File: config.mk
export PLATFORM = ihp-sg13g2
export DESIGN_NAME = rf_port_arbiter_flat
export DESIGN_NICKNAME = d
export VERILOG_FILES = /design/src/rtl/rf_port_arbiter_if.sv /design/src/rtl/rf_port_arbiter.sv /design/src/flat_wrapper.sv
export SDC_FILE = /design/constraint.sdc
export NUM_CORES = 1
export LEC_CHECK = 0
export BUFFER_PORTS_ARGS = -buffer_cell sg13g2_buf_2
export CAP_MARGIN = 15
export CORE_ASPECT_RATIO = 0.9
export CORE_MARGIN = 20
export CORE_UTILIZATION = 45
export CTS_BUF_LIST = sg13g2_buf_8
export CTS_CLUSTER_DIAMETER = 50
export DETAILED_ROUTE_END_ITERATION = 8
export PLACE_DENSITY = 0.83
export SETUP_SLACK_MARGIN = 0.05
export SLEW_MARGIN = 20
export SYNTH_ARGS = -nofsm -noshare
export SYNTH_HDL_FRONTEND = slang
export SYNTH_SLANG_ARGS = --single-unit
File: constraint.sdc
create_clock -name clk -period 1.4 [get_ports clk]
set_input_delay 0.28 -clock clk [delete_from_list [all_inputs] [get_ports clk]]
set_output_delay 0.28 -clock clk [all_outputs]
set_load 0.005 [all_outputs]
File: src/rtl/rf_port_arbiter_if.sv
// Two-requester register-file port bundle: request/response handshakes and the RF access bus.
interface rf_port_arbiter_if #(
   parameter int DATA_W = 32,
   parameter int ADDR_W = 2
);
   logic              req0_valid;
   logic              req0_we;
   logic [ADDR_W-1:0] req0_addr;
   logic [DATA_W-1:0] req0_wdata;
   logic              req0_ready;
   logic              rsp0_valid;
   logic [DATA_W-1:0] rsp0_rdata;

   logic              req1_valid;
   logic              req1_we;
   logic [ADDR_W-1:0] req1_addr;
   logic [DATA_W-1:0] req1_wdata;
   logic              req1_ready;
   logic              rsp1_valid;
   logic [DATA_W-1:0] rsp1_rdata;

   logic              rf_wen;
   logic              rf_ren;
   logic [ADDR_W-1:0] rf_addr;
   logic [DATA_W-1:0] rf_wdata;
   logic [DATA_W-1:0] rf_rdata;

   modport slave (
      input  req0_valid, req0_we, req0_addr, req0_wdata,
      input  req1_valid, req1_we, req1_addr, req1_wdata,
      input  rf_rdata,
      output req0_ready, rsp0_valid, rsp0_rdata,
      output req1_ready, rsp1_valid, rsp1_rdata,
      output rf_wen, rf_ren, rf_addr, rf_wdata
   );

   modport master (
      output req0_valid, req0_we, req0_addr, req0_wdata,
      output req1_valid, req1_we, req1_addr, req1_wdata,
      output rf_rdata,
      input  req0_ready, rsp0_valid, rsp0_rdata,
      input  req1_ready, rsp1_valid, rsp1_rdata,
      input  rf_wen, rf_ren, rf_addr, rf_wdata
   );
endinterface

File: src/rtl/rf_port_arbiter.sv
// Round-robin arbiter sharing one register-file port between two requesters,
// one transaction in flight: accept (IDLE) -> RF access (EXEC) -> response (RESP).
module rf_port_arbiter #(
   parameter int DATA_W = 32,
   parameter int ADDR_W = 2
) (
   input logic               clk,
   input logic               rst_n,
   rf_port_arbiter_if.slave  bus
);
   typedef enum logic [1:0] {IDLE, EXEC, RESP} state_t;

   state_t            state_q, state_d;
   logic              last_q, last_d;
   logic              id_q, id_d;
   logic              we_q, we_d;
   logic [ADDR_W-1:0] addr_q, addr_d;
   logic [DATA_W-1:0] wdata_q, wdata_d;
   logic              gnt0, gnt1;

   always_ff @(posedge clk) begin
      if (!rst_n) begin
         state_q <= IDLE;
         last_q  <= 1'b1;
         id_q    <= 1'b0;
         we_q    <= 1'b0;
         addr_q  <= '0;
         wdata_q <= '0;
      end else begin
         state_q <= state_d;
         last_q  <= last_d;
         id_q    <= id_d;
         we_q    <= we_d;
         addr_q  <= addr_d;
         wdata_q <= wdata_d;
      end
   end

   always_comb begin
      state_d = state_q;
      last_d  = last_q;
      id_d    = id_q;
      we_d    = we_q;
      addr_d  = addr_q;
      wdata_d = wdata_q;
      gnt0    = 1'b0;
      gnt1    = 1'b0;
      case (state_q)
         IDLE: begin
            // last_q names the requester granted last; on a tie the other one wins
            if (bus.req0_valid && bus.req1_valid) begin
               gnt0 = last_q;
               gnt1 = !last_q;
            end else begin
               gnt0 = bus.req0_valid;
               gnt1 = bus.req1_valid;
            end
            if (gnt0 || gnt1) begin
               state_d = EXEC;
               last_d  = gnt1;
               id_d    = gnt1;
               we_d    = gnt1 ? bus.req1_we    : bus.req0_we;
               addr_d  = gnt1 ? bus.req1_addr  : bus.req0_addr;
               wdata_d = gnt1 ? bus.req1_wdata : bus.req0_wdata;
            end
         end
         EXEC:    state_d = RESP;
         RESP:    state_d = IDLE;
         default: state_d = IDLE;
      endcase
   end

   assign bus.req0_ready = rst_n && gnt0;
   assign bus.req1_ready = rst_n && gnt1;

   // Entry 0 is read-only: writes to it complete but never reach the RF
   assign bus.rf_wen   = rst_n && (state_q == EXEC) && we_q && (addr_q != '0);
   assign bus.rf_ren   = rst_n && (state_q == EXEC) && !we_q;
   assign bus.rf_addr  = addr_q;
   assign bus.rf_wdata = wdata_q;

   assign bus.rsp0_valid = rst_n && (state_q == RESP) && !id_q;
   assign bus.rsp1_valid = rst_n && (state_q == RESP) && id_q;
   assign bus.rsp0_rdata = (bus.rsp0_valid && !we_q) ? bus.rf_rdata : '0;
   assign bus.rsp1_rdata = (bus.rsp1_valid && !we_q) ? bus.rf_rdata : '0;
endmodule
File: src/flat_wrapper.sv
// flat-port wrapper written by rule: the top's interface ports become plain ports
module rf_port_arbiter_flat 
#(
   parameter int DATA_W = 32,
   parameter int ADDR_W = 2
)
  (clk, rst_n, bus_req0_valid, bus_req0_we, bus_req0_addr, bus_req0_wdata, bus_req1_valid, bus_req1_we, bus_req1_addr, bus_req1_wdata, bus_rf_rdata, bus_req0_ready, bus_rsp0_valid, bus_rsp0_rdata, bus_req1_ready, bus_rsp1_valid, bus_rsp1_rdata, bus_rf_wen, bus_rf_ren, bus_rf_addr, bus_rf_wdata);
  rf_port_arbiter_if #(.DATA_W(DATA_W), .ADDR_W(ADDR_W)) bus_i ();
  input logic clk;
  input logic rst_n;
  input wire logic [$bits(bus_i.req0_valid)-1:0] bus_req0_valid;
  input wire logic [$bits(bus_i.req0_we)-1:0] bus_req0_we;
  input wire logic [$bits(bus_i.req0_addr)-1:0] bus_req0_addr;
  input wire logic [$bits(bus_i.req0_wdata)-1:0] bus_req0_wdata;
  input wire logic [$bits(bus_i.req1_valid)-1:0] bus_req1_valid;
  input wire logic [$bits(bus_i.req1_we)-1:0] bus_req1_we;
  input wire logic [$bits(bus_i.req1_addr)-1:0] bus_req1_addr;
  input wire logic [$bits(bus_i.req1_wdata)-1:0] bus_req1_wdata;
  input wire logic [$bits(bus_i.rf_rdata)-1:0] bus_rf_rdata;
  output wire logic [$bits(bus_i.req0_ready)-1:0] bus_req0_ready;
  output wire logic [$bits(bus_i.rsp0_valid)-1:0] bus_rsp0_valid;
  output wire logic [$bits(bus_i.rsp0_rdata)-1:0] bus_rsp0_rdata;
  output wire logic [$bits(bus_i.req1_ready)-1:0] bus_req1_ready;
  output wire logic [$bits(bus_i.rsp1_valid)-1:0] bus_rsp1_valid;
  output wire logic [$bits(bus_i.rsp1_rdata)-1:0] bus_rsp1_rdata;
  output wire logic [$bits(bus_i.rf_wen)-1:0] bus_rf_wen;
  output wire logic [$bits(bus_i.rf_ren)-1:0] bus_rf_ren;
  output wire logic [$bits(bus_i.rf_addr)-1:0] bus_rf_addr;
  output wire logic [$bits(bus_i.rf_wdata)-1:0] bus_rf_wdata;
  assign bus_i.req0_valid = bus_req0_valid;
  assign bus_i.req0_we = bus_req0_we;
  assign bus_i.req0_addr = bus_req0_addr;
  assign bus_i.req0_wdata = bus_req0_wdata;
  assign bus_i.req1_valid = bus_req1_valid;
  assign bus_i.req1_we = bus_req1_we;
  assign bus_i.req1_addr = bus_req1_addr;
  assign bus_i.req1_wdata = bus_req1_wdata;
  assign bus_i.rf_rdata = bus_rf_rdata;
  assign bus_req0_ready = bus_i.req0_ready;
  assign bus_rsp0_valid = bus_i.rsp0_valid;
  assign bus_rsp0_rdata = bus_i.rsp0_rdata;
  assign bus_req1_ready = bus_i.req1_ready;
  assign bus_rsp1_valid = bus_i.rsp1_valid;
  assign bus_rsp1_rdata = bus_i.rsp1_rdata;
  assign bus_rf_wen = bus_i.rf_wen;
  assign bus_rf_ren = bus_i.rf_ren;
  assign bus_rf_addr = bus_i.rf_addr;
  assign bus_rf_wdata = bus_i.rf_wdata;
  rf_port_arbiter #(.DATA_W(DATA_W), .ADDR_W(ADDR_W)) u_core (.clk(clk), .rst_n(rst_n), .bus(bus_i));
endmodule
==> results of run 1 <==
==> per-layer routing <==
metal	share of wire [%]	wire (µm)	global-route usage, %
Metal5	0.029	5	0
Metal4	3.2	559	0
Metal3	48	8420	17.6
Metal2	49	8470	24.8
==> final cells by class <==
cell class	count	area [µm²]
clock inverter	1	5.44
clock buffer	9	212
sequential	39	1910
fill	508	2580
inverter	40	220
multi-input combinational	229	2470
tie	39	283
timing repair buffer	281	2750
==> repair_timing <==
item                       in CTS  in global routing
setup buffers                   9                  4
resized for setup               9                 22
setup endpoints to repair      56                 65
pin swaps                       2                 34
==> synthesized netlist by cell type (all sizes together) <==
library cell	count	area, µm²
nand3b	2	25.4
inv	40	220
nor2	8	58.1
nand2b	1	9.07
tiehi	1	7.26
a221oi	70	1020
nand3	2	18.1
nor3	3	41.7
and2	100	907
dfrbpq	39	1910
buf	39	390
a21oi	1	9.07
nand2	2	14.5
o21ai	39	354
or2	1	9.07
==> critical path, cell delays in order, from the launching register on <==
cell and delay [ns]:
dfrbpq_2 0.19, nand3b_1 0.12, buf_4 0.10, nor3_2 0.12
buf_8 0.12, buf_8 0.08, and2_1 0.09, buf_2 0.08
==> flip-flops by register name, summed over array words and instances, names as in the netlist <==
name and cells:
u_core.bus.rf_addr 2, u_core.bus.rf_wdata 32, u_core.id_q 1, u_core.last_q 1, u_core.state_q 2, u_core.we_q 1
==> power by group <==
part           switching, mW  total [mW]  internal, mW
clock                  0.295       0.768         0.473
combinational          0.323       0.629         0.306
sequential            0.0463        1.70          1.66
==> final timing paths <==
check                           slack (ns)                                    to                                  from  cells after the start
worst min register to register        0.30  u_core.bus.rf_wdata[20]$_SDFFE_PN0P_  u_core.bus.rf_wdata[20]$_SDFFE_PN0P_                      2
worst min-delay path                  0.29  u_core.bus.rf_wdata[28]$_SDFFE_PN0P_                    bus_req0_wdata[28]                      3
worst max-delay path                  0.05                    bus_rsp0_rdata[14]        u_core.state_q[0]$_SDFFE_PN0P_                      7
worst max register to register        0.19    u_core.bus.rf_addr[1]$_SDFFE_PN0P_        u_core.state_q[0]$_SDFFE_PN0P_                      7
==> stage by stage <==
step | setup slack (ns) | setup TNS (ns) | hold WS [ns]
2_1_floorplan | 0.232 | 0 | 0.288
3_3_place_gp | 0.0502 | 0 | 0.293
3_5_place_dp | -0.0181 | -0.197 | 0.296
4_1_cts | 0.0286 | 0 | 0.286
5_1_grt | -0.0307 | -0.186 | 0.290
6_report | 0.0510 | 0 | 0.293
==> logic make-up (layout without fill, tap and decap cells) <==
family	count (synthesis)	count (layout)	synth area share [%]
AOI/OAI and AO/OA	110	110	27.6
buffers and inverters	79	331	12.2
DFF	39	39	38.3
other	1	39	0.145
and+or+nand+nor	119	119	21.7
==> flow_summary.json, run 1 <==
{
  "outcome": "completed",
  "routedWlPerCell_um": 27.4,
  "critical_path_required_ns": 1.12,
  "drv_cap": 0,
  "cp.arrival_ns": 1.07,
  "ys_types": 19,
  "layout_commonest_cell": "buf_2",
  "stdcell_area_mm2": 0.00785,
  "first_pass_iters": 5,
  "crit_fanout": 6,
  "port_buffers": 209,
  "grt_pass1_vias": 3556,
  "grt_max_degree": 9,
  "ant_nets": 0,
  "ios": 210,
  "layout_common_cells": "buf_2, and2_1, a221oi_1, buf_1, inv_1",
  "powerDensity_mw_per_mm2": 395,
  "dr_total_vias": 3506,
  "insertion_delay_ns": 0.17,
  "grt_use_total_pct": 10.4,
  "antenna_found_initial": 0,
  "detailedRoute.firstIterationViolations": 269,
  "drv_fanout": 0,
  "critical_path_class": "reg2out",
  "worst_hold_path_type": "in2reg",
  "row_count": 25,
  "initial_core_util_pct": 47.8,
  "yosysSeqAreaShare_pct": 38.3,
  "power_mw": 3.10,
  "ys_seq_elements": 39,
  "cts_buffer_depth": 2,
  "wl_um": 17500,
  "fin_nets": 745,
  "tightestPinTransition_ns": 0.227,
  "tap_cells": 0,
  "p_leak_nw": 223,
  "cts.sinks": 39,
  "fin_crit_sh_pct": 96.4,
  "hold_viol": 0,
  "htreeDepth": 3,
  "ir_drop_mv": 7.52,
  "dieArea_mm2": 0.0211,
  "synth_area_mm2": 0.00499,
  "finClkSkew_ns": 0.00221,
  "drc": 0,
  "grt_overflow": 0,
  "syn_avg_cell_area_um2": 14.3,
  "yosysWarningCount": 1,
  "core_mm2": 0.0104,
  "max_freq_mhz": 741,
  "fin_cells": 638,
  "vias_per_cell": 5.50,
  "die_h_um": 140,
  "antenna_cells": 0,
  "post_dp_cell_area_mm2": 0.00734,
  "holdBufCountCts": 0,
  "final.min_clock_period_ns": 1.35,
  "startpoint_type": "flip-flop",
  "hpwl_um": 14400,
  "drv_slew": 0,
  "drive_gt1_share_pct": 39.0,
  "cp-end-kind": "output pin",
  "relSlewSlack_pct": 91.0,
  "grt_pass1_wl_um": 24600,
  "cts_tree": "done",
  "cts_buffers": 9,
  "die_w_um": 151,
  "synthCells": 348,
  "cts_root_buffer": "buf_8",
  "dpl.cell_count": 618,
  "gp_congestion": 0.571,
  "area_growth_pct": 57.4,
  "grt_setup_unrepaired": "true",
  "fin_util_pct": 75.3,
  "finalSetupViolCount": 0,
  "clk_pin_slew_ns": 0.03
}
(Power assumes the default switching activity.)
==> inputs of run 2 (changes only) <==
--- a/config.mk
+++ b/config.mk
@@ -14,6 +14,7 @@
 export CTS_CLUSTER_DIAMETER = 50
 export DETAILED_ROUTE_END_ITERATION = 8
 export PLACE_DENSITY = 0.83
+export RECOVER_POWER = 25
 export SETUP_SLACK_MARGIN = 0.05
 export SLEW_MARGIN = 20
 export SYNTH_ARGS = -nofsm -noshare
==> run 2 against run 1 <==
  * Maximum frequency down 0.20%
  * Global-route usage unchanged
  * Count of clock-buffer cells in the layout unchanged
  * Sequential share of layout area up 0.18 points
  * Worst setup slack worse by 0.0027 ns
  * Cell area down 0.72%
  * First-iteration DRC count up 5.6%
  * Hold slack better by 0.00067 ns
  * Die area unchanged
  * Sequential power about the same
  * Sequential cell count unchanged
==> flow_summary.json, run 2 (same netlist as run 1, synthesis figures left out) <==
{
  "initial_core_util_pct": 47.8,
  "critical-path-top-delay-family": "buffers and inverters",
  "cts_root_buffer": "buf_8",
  "hold_start": "bus_req0_wdata[28]",
  "hold_end": "u_core.bus.rf_wdata[28]$_SDFFE_PN0P_",
  "core_mm2": 0.0104,
  "final.min_clock_period_ns": 1.35,
  "outcome": "completed",
  "hold_viol": 0,
  "crit_fanout": 6,
  "htreeDepth": 3,
  "relSlewSlack_pct": 90.7,
  "startpoint_type": "flip-flop",
  "drv_fanout": 0,
  "tightestPinTransition_ns": 0.234,
  "finClkSkew_ns": 0.00231,
  "layout_common_cells": "buf_2, and2_1, buf_1, a221oi_1, inv_1",
  "ir_drop_mv": 5.06,
  "multi_input_area_mm2": 0.00247,
  "antenna_cells": 0,
  "port_buffers": 209,
  "r2r-end": "u_core.bus.rf_wdata[12]$_SDFFE_PN0P_",
  "fin_cells": 638,
  "rr_startpoint": "u_core.state_q[0]$_SDFFE_PN0P_",
  "routedWlPerCell_um": 27.4,
  "cp.depth": 7,
  "path_cells": "nand3b_1, buf_4, nor3_2, buf_8, buf_8, and2_1, buf_2",
  "r2r_slack_ns": 0.19,
  "vias_per_cell": 5.49,
  "p_leak_nw": 221,
  "detailedRoute.firstIterationViolations": 284,
  "hold_depth": 3,
  "crit_path_frequent_cell": "buf_8",
  "fillers": 525,
  "dieArea_mm2": 0.0211,
  "grt_pass1_wl_um": 24600,
  "hpwl_um": 14400,
  "dr_total_vias": 3504,
  "grt_setup_unrepaired": "true",
  "cts_buffers": 9,
  "clk_pin_slew_ns": 0.03,
  "cts.sinks": 39,
  "cp.buffers_inverters": 4,
  "first_pass_iters": 4,
  "cp.arrival_ns": 1.07,
  "regArea_mm2": 0.00191,
  "grt_pass1_vias": 3556,
  "fin_nets": 745,
  "insertion_delay_ns": 0.17,
  "ff2ff_path_depth": 7,
  "layout_commonest_cell": "buf_2",
  "finalSetupViolCount": 0,
  "post_dp_cell_area_mm2": 0.00734,
  "grt_max_degree": 9,
  "worst_hold_path_type": "in2reg",
  "ant_nets": 0,
  "powerDensity_mw_per_mm2": 396,
  "cp-end-kind": "output pin",
  "critical_path_class": "reg2out",
  "gp_congestion": 0.571,
  "largest_register_ffs": 32,
  "startpoint": "u_core.state_q[0]$_SDFFE_PN0P_",
  "die_w_um": 151,
  "tap_cells": 0,
  "grt_overflow": 0,
  "fin_crit_sh_pct": 96.6,
  "antenna_found_initial": 0,
  "drv_cap": 0,
  "setup_tns_ns": 0,
  "cts_tree": "done",
  "critical_path_required_ns": 1.12,
  "grt_use_total_pct": 10.4,
  "drv_slew": 0,
  "die_h_um": 140,
  "wl_um": 17500,
  "drive_gt1_share_pct": 34.2,
  "dpl.cell_count": 618,
  "stdcell_area_mm2": 0.00780,
  "critPathMaxStageDelay_ns": 0.19,
  "ios": 210,
  "area_growth_pct": 56.3,
  "row_count": 25,
  "fin_util_pct": 74.7,
  "drc": 0,
  "slowest_stage": "dfrbpq_2",
  "max_freq_mhz": 740,
  "cts_buffer_depth": 2
}
==> run 2: cell types whose count changed in the layout (fill, tap and decap cells not counted) <==
| cell | before | now |
|---|---|---|
| buf_1 | 48 | 79 |
| buf_2 | 213 | 182 |
==> run 2: what timing repair did <==
item | 4_1_cts | 5_1_grt
setup endpoints to repair | 56 | 65
gates resized for setup | 9 | 22
setup buffers | 9 | 4
pin swaps | 2 | 34
hold buffers | 0 | 0
==> run 2: cell type report <==
class,count,area share (%)
multi-input cells,229,31.7
clock inverters,1,0.0698
tie cells,39,3.63
repair buffers,281,34.6
flip-flops and latches,39,24.5
inverters,40,2.82
clock buffers,9,2.72
==> run 2: routing by layer <==
layer   routed length [µm]  vias up  GRT usage [%]  share of wire (%)
Metal1                   -     1816              -                  -
Metal2                8820     1611           24.8                 50
Metal3                8340       75           17.6                 48
Metal4                 318        2              0                1.8
Metal5                  21        -              0               0.12
==> run 2: through the flow <==
| stage | power [mW] | hold WS [ns] | setup slack [ns] |
|---|---|---|---|
| detailed placement | 2.32 | 0.296 | -0.0181 |
| global placement | 2.30 | 0.293 | 0.0502 |
| floorplan | 1.99 | 0.288 | 0.232 |
| global route | 3.21 | 0.290 | -0.0307 |
| CTS | 3.10 | 0.286 | 0.0286 |
| finish | 3.09 | 0.294 | 0.0482 |
==> run 2: worst max path at each step <==
stage / endpoint / slack, ns
2_1_floorplan: bus_rsp0_rdata[10] / 0.23
3_3_place_gp: bus_rsp1_rdata[24] / 0.05
3_5_place_dp: bus_rsp0_rdata[21] / -0.02
4_1_cts: bus_rsp0_valid / 0.03
5_1_grt: bus_rsp0_rdata[2] / -0.03
6_report: bus_rsp0_rdata[14] / 0.05
==> run 2: worst register-to-register path: cells and delay by family, from the launching register on <==
kind / cells / stage delay, ns
simple gates: 1 / 0.14
compound gates: 2 / 0.24
buf+inv: 4 / 0.47
flops: 1 / 0.19
==> run 2: report_power, final <==
group / switching, mW / internal [mW]
logic: 0.324 / 0.287
registers: 0.0460 / 1.66
clock network: 0.297 / 0.473
total: 0.667 / 2.42
